<file path="src/rtl/arb_pkg.sv">
// Shared types for the memory port arbiter.
// Requester count, index type, FSM state and operation encodings.
package arb_pkg;
  localparam int NUM_REQ = 8;
  typedef logic [2:0] req_idx_t;
  typedef enum logic {ARB_IDLE, ARB_ACCESS} arb_state_t;
  typedef enum logic {OP_READ, OP_WRITE} arb_op_t;
endpackage

</file>
<file path="src/rtl/mem_port_arbiter_rr_pick8.sv">
// rr_pick8: combinational round-robin pick among 8 requests.
// Ports: req_i/ptr_i in; g_o (winning index), valid_o (any request) out.
module rr_pick8
  import arb_pkg::*;
(
  input  logic [NUM_REQ-1:0] req_i,
  input  req_idx_t           ptr_i,
  output req_idx_t           g_o,
  output logic               valid_o
);
  logic [2*NUM_REQ-1:0] dbl;
  logic [NUM_REQ-1:0]   rot;
  req_idx_t             idx;

  // Rotating by ptr puts the highest-priority requester at bit 0.
  assign dbl = {req_i, req_i};
  assign rot = dbl[ptr_i +: NUM_REQ];

  always_comb begin
    idx = '0;
    for (int i = NUM_REQ - 1; i >= 0; i--) begin
      if (rot[i]) idx = req_idx_t'(i);
    end
  end

  assign g_o     = idx + ptr_i;
  assign valid_o = |req_i;
endmodule

</file>
<file path="src/rtl/mem_port_arbiter.sv">
// mem_port_arbiter: round-robin owner of the single memory port.
// Ports: clk, rst (async high), req_read/req_write/mem_resp in;
//   sel, mem_read, mem_write, req_resp, busy, timeout_err out.
// Optional macro ARB_TIMEOUT_EN enables the ACCESS abort counter.
module mem_port_arbiter
  import arb_pkg::*;
#(
  parameter req_idx_t RESET_PRIO     = 3'd0,
  parameter int       TIMEOUT_CYCLES = 255
) (
  input  logic               clk,
  input  logic               rst,
  input  logic [NUM_REQ-1:0] req_read,
  input  logic [NUM_REQ-1:0] req_write,
  input  logic               mem_resp,
  output req_idx_t           sel,
  output logic               mem_read,
  output logic               mem_write,
  output logic [NUM_REQ-1:0] req_resp,
  output logic               busy,
  output logic               timeout_err
);
  arb_state_t state_q, state_d;
  arb_op_t    op_q, op_d;
  req_idx_t   sel_q, sel_d;
  req_idx_t   ptr_q, ptr_d;
  req_idx_t   pick_g;
  logic       pick_v;
  logic       tmo;

  rr_pick8 u_pick (
    .req_i   (req_read | req_write),
    .ptr_i   (ptr_q),
    .g_o     (pick_g),
    .valid_o (pick_v)
  );

`ifdef ARB_TIMEOUT_EN
  logic [7:0] cnt_q, cnt_d;
  localparam logic [7:0] CNT_LAST = 8'(TIMEOUT_CYCLES - 1);
`else
  logic unused_tmo_cfg;
  assign unused_tmo_cfg = ^TIMEOUT_CYCLES;
`endif

  always_comb begin
    state_d  = state_q;
    op_d     = op_q;
    sel_d    = sel_q;
    ptr_d    = ptr_q;
    req_resp = '0;
    tmo      = 1'b0;
`ifdef ARB_TIMEOUT_EN
    cnt_d    = cnt_q;
`endif
    unique case (state_q)
      ARB_IDLE: begin
        if (pick_v) begin
          sel_d   = pick_g;
          op_d    = req_write[pick_g] ? OP_WRITE : OP_READ;
          state_d = ARB_ACCESS;
`ifdef ARB_TIMEOUT_EN
          cnt_d   = '0;
`endif
        end
      end
      ARB_ACCESS: begin
        if (mem_resp) begin
          req_resp = NUM_REQ'(1) << sel_q;
          ptr_d    = sel_q + 3'd1;
          state_d  = ARB_IDLE;
        end
`ifdef ARB_TIMEOUT_EN
        else if (cnt_q == CNT_LAST) begin
          tmo     = 1'b1;
          ptr_d   = sel_q + 3'd1;
          state_d = ARB_IDLE;
        end else begin
          cnt_d = cnt_q + 8'd1;
        end
`endif
      end
      default: state_d = ARB_IDLE;
    endcase
  end

  always_ff @(posedge clk or posedge rst) begin
    if (rst) begin
      state_q <= ARB_IDLE;
      op_q    <= OP_READ;
      sel_q   <= '0;
      ptr_q   <= RESET_PRIO;
    end else begin
      state_q <= state_d;
      op_q    <= op_d;
      sel_q   <= sel_d;
      ptr_q   <= ptr_d;
    end
  end

`ifdef ARB_TIMEOUT_EN
  always_ff @(posedge clk or posedge rst) begin
    if (rst) cnt_q <= '0;
    else     cnt_q <= cnt_d;
  end
`endif

  assign sel         = sel_q;
  assign busy        = (state_q == ARB_ACCESS);
  assign mem_read    = busy && (op_q == OP_READ);
  assign mem_write   = busy && (op_q == OP_WRITE);
  assign timeout_err = tmo;
endmodule

</file>
<file path="config.mk">
export PLATFORM = asap7
export DESIGN_NAME = mem_port_arbiter
export DESIGN_NICKNAME = d
export VERILOG_FILES = /design/src/rtl/arb_pkg.sv /design/src/rtl/mem_port_arbiter_rr_pick8.sv /design/src/rtl/mem_port_arbiter.sv
export SDC_FILE = /design/constraint.sdc
export NUM_CORES = 1
export LEC_CHECK = 0
export ABC_AREA = 1
export BUFFER_PORTS_ARGS = -buffer_cell BUFx2_ASAP7_75t_R
export CORE_MARGIN = 3
export CORE_UTILIZATION = 60
export CORNER = TC
export DETAILED_ROUTE_END_ITERATION = 7
export PLACE_DENSITY = 0.87
export SLEW_MARGIN = 20
export SYNTH_ARGS = -nofsm -noshare
export SYNTH_HDL_FRONTEND = slang
export SYNTH_SLANG_ARGS = --single-unit
</file>
<file path="constraint.sdc">
# times in ps, capacitances in fF
create_clock -name clk -period 895 [get_ports clk]
set_clock_uncertainty 5 [all_clocks]
set_input_delay 89.5 -clock clk [delete_from_list [all_inputs] [get_ports clk]]
set_output_delay 89.5 -clock clk [all_outputs]
set_load 2 [all_outputs]
</file>
==> qor.txt, run 1 <==
Via-to-Cell Ratio -> 6.837
die area -> 140.7 um2
Ys Warns -> 1
H-tree level count -> 1
Hold-fix buffers, CTS -> 0
Seq pwr share -> 14.4%
total number of vias -> 1723
Post-synth top flop -> DFFASRHQNx1
Nets -> 234
Tot GR Track Use -> 4.273%
commonest non-fill, non-tap cell in the layout -> OAI21x1
Final Non-Filler Cells -> 252
WS Path Type -> reg -> reg
Internal Power -> 101.3 uW
Initial DRT Pass Iterations -> 2
sequential cell area -> 3.033 um2
highest-count cells in the layout ignoring fill and taps -> OAI21x1, BUFx2, AOI21x1
largest net degree at the start of global routing -> 13
number of max-cap violations -> 0
Data arrival, critical path -> 621 ps
GPL Wtd Cong -> 0.4943
DP Cell Count -> 249
drc violations -> 0
clock share of power -> 2.8%
max-slew violations -> 0
Synth Register Bits -> 8
PortBufs -> 32
post-CTS setup repair buffer count -> 0
layout filler cell count -> 162
VDD IR-drop max -> 7.487 mV
share of cells above drive strength 1 -> 28.77%
Row Count -> 20
PD cells -> 10520 mW/mm2
Tcrit/Tclk final -> 67.81%
Core ar. -> 31.49 um2
Clock Path Buffers -> 2
DRT iter0 DRCs -> 6
routed len/inst -> 1.956 um
final setup vio count -> 0
Leakage -> 15.60 nW
first-pass GRT wire length -> 781 um
NetSw -> 145.5 uW
post-synth cell types -> 31
worst skew pair latency -> 37 ps
Peak Freq -> 1648 MHz
IO Pins -> 34
post-synthesis cell area -> 20.63 um2
TNS Setup -> 0 ps
Initial Util -> 65.51%
Final Hold Fails -> 0
antenna fix cells -> 0
WP data required -> 909 ps
crit path time final -> 606.9 ps
Final ANT Viol Nets -> 0
Mapped Cells -> 178
Die Height -> 11.86 um
area of the multi-input gates -> 14.93 um2
Post-synth ARST share -> 100.0%
combinational share of power -> 82.8%
RSZ-0062 raised after global routing -> no
sequential fraction of the synthesis area -> 14.70%
status -> complete, no violations
Post-CTS Resized -> 0
hpwl dp -> 444.6 um
Hold Crit Class -> in -> async
TritonCTS clock tree -> built
clock-pin slew on the worst setup and hold paths -> 16 ps
clk root buf -> BUFx2
Detailed Route WL -> 493 um
Crit Path Max Fanout -> 12
relative slew slack -> 36.71%
Remaining Overflow, GRT -> 0
Worst-Margin Slew -> 202.5 ps
startpoint types -> flip-flop
clock sink count -> 8
Switching Share -> 58.94%
Die X -> 11.86 um
Area Growth Syn to Fin -> 13.78%
Worst Setup End Kind -> flip-flop
vias in the first global route -> 1575
Synth Area per Inst -> 0.1159 um2
TritonCTS Buffers -> 3
==> synthesized netlist by cell type (2+ instances only) <==
master       count  area [um2]
NAND2x2          6      0.8748
NAND2x1          2      0.1750
INVx2            5      0.2916
OA21x2           4      0.4082
AND5x1           2      0.2333
NOR3x1           3      0.4811
XOR2x2           3      0.4811
AO21x1           8      0.6998
BUFx12f          2      0.5249
INVx1           21      0.9185
NOR2x1          20       1.750
DFFASRHQNx1      8       3.033
BUFx2            3      0.2187
AND3x1          10      0.8748
AND2x4           2      0.2916
AOI21x1         22       2.566
OAI21x1         43       5.016
==> sequential cells by signal, summed over array words and instances (netlist names) <==
name	cells
busy	1
sel	3
op_q	1
ptr_q	3
==> logic make-up (layout without fill, tap and decap cells) <==
group,after synthesis,after routing,share of synthesized area (%)
AOI/OAI and AO/OA,79,79,43.18
buffers and inverters,35,62,12.51
adders and majority gates,1,1,0.9894
xor gates and xnor gates,3,3,2.332
and+or+nand+nor,50,50,25.87
DFF,8,8,14.70
other,2,9,0.4240
==> metrics by stage <==
stage	instance area (um2)	hold WS (ps)	worst slack [ps]	utilization (%)	total power [mW]
after floorplan	20.94	65.89	408.3	-	0.2242
after global placement	23.26	69.05	311.8	73.84	0.2350
after detailed placement	23.26	69.77	288.6	73.84	0.2403
after CTS	23.47	59.09	289.8	74.54	0.2474
after global routing	23.47	59.62	262.4	74.54	0.2582
final	23.47	59.93	288.1	74.54	0.2468
==> worst paths after layout <==
path                                 startpoint                 end  slack, ps  cells past startpoint
setup / recovery           ptr_q[0]$_DFFE_PP0P_    op_q$_DFFE_PP0P_        288                     16
hold / removal                              rst  sel[1]$_DFFE_PP0P_         60                      2
setup reg to reg           ptr_q[0]$_DFFE_PP0P_    op_q$_DFFE_PP0P_        288                     16
hold reg to reg                op_q$_DFFE_PP0P_    op_q$_DFFE_PP0P_         69                      3
max in group asynchronous                   rst  sel[2]$_DFFE_PP0P_        806                      2
min in group clk               op_q$_DFFE_PP0P_    op_q$_DFFE_PP0P_         69                      3
==> power by group through the flow <==
stage | Sequential [mW] | Clock (mW) | Combinational [mW]
after floorplan | 0.0230 | 0 | 0.201
final | 0.0355 | 0.00690 | 0.204
after CTS | 0.0354 | 0.00686 | 0.205
after global routing | 0.0362 | 0.00730 | 0.215
after detailed placement | 0.0356 | 0 | 0.205
after global placement | 0.0353 | 0 | 0.200
==> per-layer routing <==
layer  vias to the layer above  global-route usage [%]  wire [um]
M7                           -                       0          0
M6                           0                       0          0
M1                         656                       -          -
M2                         908                   9.174        167
M3                         132                   8.513        235
M4                          27                  0.9235         48
M5                           0                   2.080         42
==> critical path, stage by stage, from the launching register on <==
cell and delay, ps:
DFFASRHQNx1 136, INVx11 36, OAI21x1 28, NAND2x2 17
AND2x4 24, NOR2x1 11, OAI21x1 26, INVx2 14
AOI21x1 14, OAI21x1 20, NAND3x2 32, FAx1 114
INVx1 41, OAI21x1 20, NAND2x1 17, OAI21x1 12
OAI21x1 14
==> final cells by class <==
cell class	count	area share, %
inverters	27	5.963
clock buffers	3	0.9317
tie cells	9	1.677
well taps	40	4.969
multi-input cells	133	63.60
repair buffers	32	9.938
flip-flops and latches	8	12.92
Power figures use the tool's default switching activity.
==> run 2: changes to the inputs <==
--- a/config.mk
+++ b/config.mk
@@ -5,13 +5,13 @@
 export SDC_FILE = /design/constraint.sdc
 export NUM_CORES = 1
 export LEC_CHECK = 0
-export ABC_AREA = 1
+export ABC_AREA = 0
 export BUFFER_PORTS_ARGS = -buffer_cell BUFx2_ASAP7_75t_R
 export CORE_MARGIN = 3
-export CORE_UTILIZATION = 60
+export CORE_UTILIZATION = 50
 export CORNER = TC
 export DETAILED_ROUTE_END_ITERATION = 7
-export PLACE_DENSITY = 0.87
+export PLACE_DENSITY = 0.79
 export SLEW_MARGIN = 20
 export SYNTH_ARGS = -nofsm -noshare
 export SYNTH_HDL_FRONTEND = slang
==> constraint.sdc (replaced) <==
# times in ps, capacitances in fF
create_clock -name clk -period 500 [get_ports clk]
set_clock_uncertainty 5 [all_clocks]
set_input_delay 50 -clock clk [delete_from_list [all_inputs] [get_ports clk]]
set_output_delay 50 -clock clk [all_outputs]
set_load 2 [all_outputs]
==> run 2 against run 1 <==
Net effect:
- die area is 4.1% higher
- synthesized area down 9.8%
- first-iteration DRC count rose to 9.8 times the previous value
- wire length grew 10%
- cell area shrank 1.9%
- maximum frequency is 22% higher
- register-to-register slack worse by 290 ps
- largest power group unchanged
==> qor.txt, run 2 <==
number of max-cap violations -> 0
Final Hold Fails -> 0
Leakage -> 16.83 nW
Detailed Route WL -> 544 um
Mapped Cells -> 161
Synth Area per Inst -> 0.1156 um2
Initial DRT Pass Iterations -> 4
crit path time final -> 497.3 ps
share of cells above drive strength 1 -> 43.90%
Post-synth ARST share -> 100.0%
largest cells by area after synthesis -> DFFASRHQNx1, OR3x1, OA211x2
WP data required -> 525 ps
setup ws final -> 2.722 ps
vias in the first global route -> 1650
Remaining Overflow, GRT -> 0
first-pass GRT wire length -> 811 um
DRT iter0 DRCs -> 59
IO Pins -> 34
Synth Register Bits -> 8
post-synth cell types -> 36
VDD IR-drop max -> 3.766 mV
final setup vio count -> 0
Row Count -> 21
Nets -> 227
antenna fix cells -> 0
final design utilization -> 67.18%
Overall Power -> 379.7 uW
Clock Path Buffers -> 2
commonest non-fill, non-tap cell in the layout -> BUFx2
H-tree level count -> 1
Data arrival, critical path -> 522 ps
Hold-fix buffers, CTS -> 0
Crit Path Max Fanout -> 7
largest area contributor in the netlist -> DFFASRHQNx1
Post-synth top flop -> DFFASRHQNx1
Placement Setup Slack -> -15.06 ps
Synth top cells by count -> OR3x1, OA211x2, INVx1
Tot GR Track Use -> 4.245%
worst skew pair latency -> 38 ps
relative slew slack -> 73.26%
sequential fraction of the synthesis area -> 16.29%
Area Growth Syn to Fin -> 23.73%
Final ANT Viol Nets -> 0
die area -> 146.5 um2
highest-count cells in the layout ignoring fill and taps -> BUFx2, OR3x1, OA211x2
GPL Wtd Cong -> 0.5142
total number of vias -> 1815
Worst Setup End Kind -> flip-flop
count leader, synth -> OR3x1
drc violations -> 0
TritonCTS clock tree -> built
Die Height -> 12.10 um
Via-to-Cell Ratio -> 7.348
clock sink count -> 8
largest net degree at the start of global routing -> 16
Core ar. -> 34.29 um2
clock-pin slew on the worst setup and hold paths -> 16 ps
post-synthesis cell area -> 18.62 um2
clk root buf -> BUFx2
routed len/inst -> 2.202 um
startpoint types -> flip-flop
TritonCTS Buffers -> 3
status -> complete, no violations
Die X -> 12.10 um
Ys Warns -> 1
Hold Crit Class -> in -> async
Initial Util -> 54.30%
post-synth top area share -> 16.29%
TNS Setup -> 0 ps
PD cells -> 16480 mW/mm2
Tcrit/Tclk final -> 99.46%
WS Path Type -> reg -> reg
R2R setup slack -> 3 ps
max-slew violations -> 0
Peak Freq -> 2011 MHz
Worst-Margin Slew -> 85.58 ps
PortBufs -> 32
hpwl dp -> 461.5 um
==> run 2: cell count changes in the layout (fill, tap and decap cells not counted), sizes merged, moves of 4 or more <==
cell / delta
AND4: +5
INV: -14
OR2: +8
OA211: +13
OR4: +4
OAI21: -39
BUF: +11
NOR2: -15
AND3: -6
AOI21: -20
OR3: +24
==> run 2: cell families (layout without fill, tap and decap cells) <==
group / Yosys count / count (layout) / synth area share, %
flip-flops: 8 / 8 / 16.29
buffers and inverters: 22 / 59 / 7.439
AO/OA/AOI/OAI: 47 / 47 / 31.87
other: 2 / 9 / 0.4699
AND/OR/NAND/NOR: 78 / 78 / 40.25
adder cells (fa/ha/maj): 1 / 1 / 1.096
XOR/XNOR: 3 / 3 / 2.584
==> run 2: through the flow <==
| stage | hold slack [ps] | std cells | area, um2 |
|---|---|---|---|
| after floorplan | 40.58 | 168 | 18.92 |
| after global placement | 61.61 | 240 | 22.39 |
| after detailed placement | 62.18 | 240 | 22.39 |
| after CTS | 19.14 | 244 | 22.72 |
| after global routing | 19.26 | 247 | 23.04 |
| final | 18.78 | 247 | 23.04 |
==> run 2: final cells by class <==
class	instances	area [um2]
tap	42	1.225
multi-input combinational	129	14.11
fill	188	11.26
sequential	8	3.033
clock buffer	3	0.2187
timing repair buffer	43	3.455
inverter	13	0.5978
tie	9	0.3937
==> run 2: report_power, final <==
part	internal (mW)	switching (mW)	leakage, nW
clock	0.00614	0.00660	0.205
sequential	0.0346	0.0142	1.48
combinational	0.152	0.166	15.1
total	0.193	0.187	16.8
==> run 2: layer usage <==
| metal | wire length, um | global-route usage, % | up-vias | share of wire (%) |
|---|---|---|---|---|
| M1 | - | - | 682 | - |
| M2 | 148 | 7.547 | 946 | 27 |
| M3 | 280 | 8.934 | 159 | 51 |
| M4 | 87 | 2.603 | 28 | 16 |
| M5 | 28 | 1.555 | 0 | 5.1 |
| M6 | 0 | 0 | 0 | 0 |
| M7 | 0 | 0 | - | 0 |
==> run 2: worst paths after layout <==
path                                 startpoint              endpoint  depth (start not counted)
setup / recovery           ptr_q[1]$_DFFE_PP0P_      op_q$_DFFE_PP0P_                         14
hold / removal                              rst  ptr_q[2]$_DFFE_PP0P_                          2
setup reg to reg           ptr_q[1]$_DFFE_PP0P_      op_q$_DFFE_PP0P_                         14
hold reg to reg                  busy$_DFF_PP0_        busy$_DFF_PP0_                          1
max in group asynchronous                   rst        busy$_DFF_PP0_                          2
min in group clk                       mem_resp        busy$_DFF_PP0_                          2
==> run 2: critical path, cell delays in order, from the launching register on <==
cell	delay, ps
DFFASRHQNx1	72
BUFx6f	29
OR3x1	28
OA211x2	38
OR3x1	32
OA211x2	38
AO211x2	25
AO221x1	32
FAx1	44
BUFx3	27
BUFx6f	20
NAND2x1	12
AO32x1	25
AND5x1	42
AOI221x1	15
==> run 2: timing repair <==
| action | in CTS | in global routing |
|---|---|---|
| setup buffers | 1 | 2 |
| gates resized for setup | 1 | 3 |
| pin swaps | 1 | 3 |
| setup endpoints to repair | 1 | 1 |
| gates cloned | 0 | 1 |
==> run 3: changes to the inputs <==
--- a/config.mk
+++ b/config.mk
@@ -7,7 +7,8 @@
 export LEC_CHECK = 0
 export ABC_AREA = 0
 export BUFFER_PORTS_ARGS = -buffer_cell BUFx2_ASAP7_75t_R
-export CORE_MARGIN = 3
+export CORE_ASPECT_RATIO = 0.5
+export CORE_MARGIN = 2
 export CORE_UTILIZATION = 50
 export CORNER = TC
 export DETAILED_ROUTE_END_ITERATION = 7
==> run 3 against run 2 <==
Net effect:
- first-iteration DRC count fell by 1.7%
- final cell count fell by 6.1%
- hold slack improved by 1.1 ps
- wire length fell by 16%
- clock power fell by 6%
- sequential share of layout area rose by 0.40 points
- die area fell by 28%
- count of clock-buffer cells in the layout did not move
- critical path depth fell by 1
- critical path type unchanged
- largest cell class unchanged
- highest routed layer unchanged
==> qor.txt, run 3 (synthesis gave the netlist of run 2 again) <==
status -> complete, no violations
worst path bufs/invs -> 2
Initial Util -> 53.88%
Worst-Margin Slew -> 89.38 ps
relative slew slack -> 72.07%
layout filler cell count -> 185
IO Pins -> 34
PD cells -> 16370 mW/mm2
startpoint types -> flip-flop
commonest non-fill, non-tap cell in the layout -> BUFx2
Row Count -> 15
clk root buf -> BUFx2
M4 wire len -> 64 um
Post-CTS Resized -> 0
post-CTS setup repair buffer count -> 0
highest-count cells in the layout ignoring fill and taps -> BUFx2, OR3x1, OA211x2
DR WL M3 -> 206 um
DP Cell Count -> 229
largest net degree at the start of global routing -> 15
Hold-fix buffers, CTS -> 0
area of the multi-input gates -> 14.11 um2
Final ANT Viol Nets -> 0
Via-to-Cell Ratio -> 7.582
Overall Power -> 365.9 uW
DRT iter0 DRCs -> 58
Placement Setup Slack -> 13.92 ps
clock-pin slew on the worst setup and hold paths -> 15 ps
max-slew violations -> 0
PortBufs -> 32
GPL Wtd Cong -> 0.5806
Clock Path Buffers -> 2
TritonCTS Buffers -> 3
Final Hold Fails -> 0
Peak Freq -> 2031 MHz
Final Non-Filler Cells -> 232
die area -> 105.0 um2
WS Path Type -> reg -> reg
Detailed Route WL -> 458 um
Largest stage delay, worst path -> 64 ps
Worst path most repeated cell -> OR3x1
TritonCTS clock tree -> built
total number of vias -> 1759
number of max-cap violations -> 0
Remaining Overflow, GRT -> 0
Area Growth Syn to Fin -> 20.04%
first-pass GRT wire length -> 741 um
Crit Path Max Fanout -> 13
Tot GR Track Use -> 5.242%
final design utilization -> 64.68%
Tcrit/Tclk final -> 98.45%
M2 WL -> 159 um
clock sink count -> 8
hpwl dp -> 383.2 um
Data arrival, critical path -> 504 ps
RSZ-0062 raised after global routing -> yes
slowest CP cell -> DFFASRHQNx1
sequential cell area -> 3.033 um2
critical path's top delay family -> compound AO/OA/AOI/OAI gates
Min Hold Slack -> 19.89 ps
Leakage -> 16.36 nW
worst skew pair latency -> 36 ps
drc violations -> 0
Die Height -> 8.315 um
share of cells above drive strength 1 -> 42.08%
H-tree level count -> 1
final setup vio count -> 0
vias in the first global route -> 1618
WP data required -> 511 ps
routed len/inst -> 1.974 um
R2R setup slack -> 8 ps
Initial DRT Pass Iterations -> 4
antenna fix cells -> 0
VDD IR-drop max -> 3.833 mV
Core ar. -> 34.55 um2
Hold Crit Class -> in -> async
Worst Setup End Kind -> flip-flop
crit path time final -> 492.3 ps
critical path cell sequence -> BUFx6f -> OR3x1 -> OA211x2 -> OR3x1 -> AOI22x1 -> AO211x2 -> AO221x1 -> FAx1 -> INVx1 -> NAND2x1 -> AO32x1 -> AND5x1 -> AOI221x1
Nets -> 224
Die X -> 12.63 um
setup ws final -> 7.726 ps
run 3: changes by cell type in the layout (fill, tap and decap cells not counted), sizes merged:
cell and delta:
BUF -3
run 3: cell type report:
| cell class | instances | share of cell area (%) |
|---|---|---|
| repair buffers | 40 | 14.09 |
| well taps | 30 | 3.914 |
| clock buffers | 3 | 0.9785 |
| multi-input cells | 129 | 63.14 |
| inverters | 13 | 2.544 |
| flip-flops and latches | 8 | 13.57 |
| tie cells | 9 | 1.761 |
run 3: path summary, 6_finish.rpt:
| path | end | from | depth (start not counted) |
|---|---|---|---|
| setup / recovery | op_q$_DFFE_PP0P_ | ptr_q[0]$_DFFE_PP0P_ | 13 |
| hold / removal | sel[2]$_DFFE_PP0P_ | rst | 2 |
| setup reg to reg | op_q$_DFFE_PP0P_ | ptr_q[0]$_DFFE_PP0P_ | 13 |
| hold reg to reg | busy$_DFF_PP0_ | busy$_DFF_PP0_ | 1 |
| max in group asynchronous | sel[0]$_DFFE_PP0P_ | rst | 2 |
| min in group clk | busy$_DFF_PP0_ | mem_resp | 2 |
run 3: per-stage QoR:
| step | area [um2] | setup TNS [ps] |
|---|---|---|
| global placement | 22.13 | 0 |
| detailed placement | 22.13 | 0 |
| floorplan | 18.92 | -67.41 |
| global route | 22.35 | -4.755 |
| finish | 22.35 | 0 |
| CTS | 22.35 | 0 |
run 3: metal layers:
layer	track usage, %	share of wire [%]	up-vias
M6	0	0	0
M2	11.02	35	914
M4	2.492	14	22
M3	9.976	45	147
M1	-	-	676
M7	0	0	-
M5	2.016	6.1	0
run 3: power breakdown:
group          internal [mW]  switching (mW)
clock                0.00613         0.00591
combinational          0.144           0.161
sequential            0.0346          0.0137
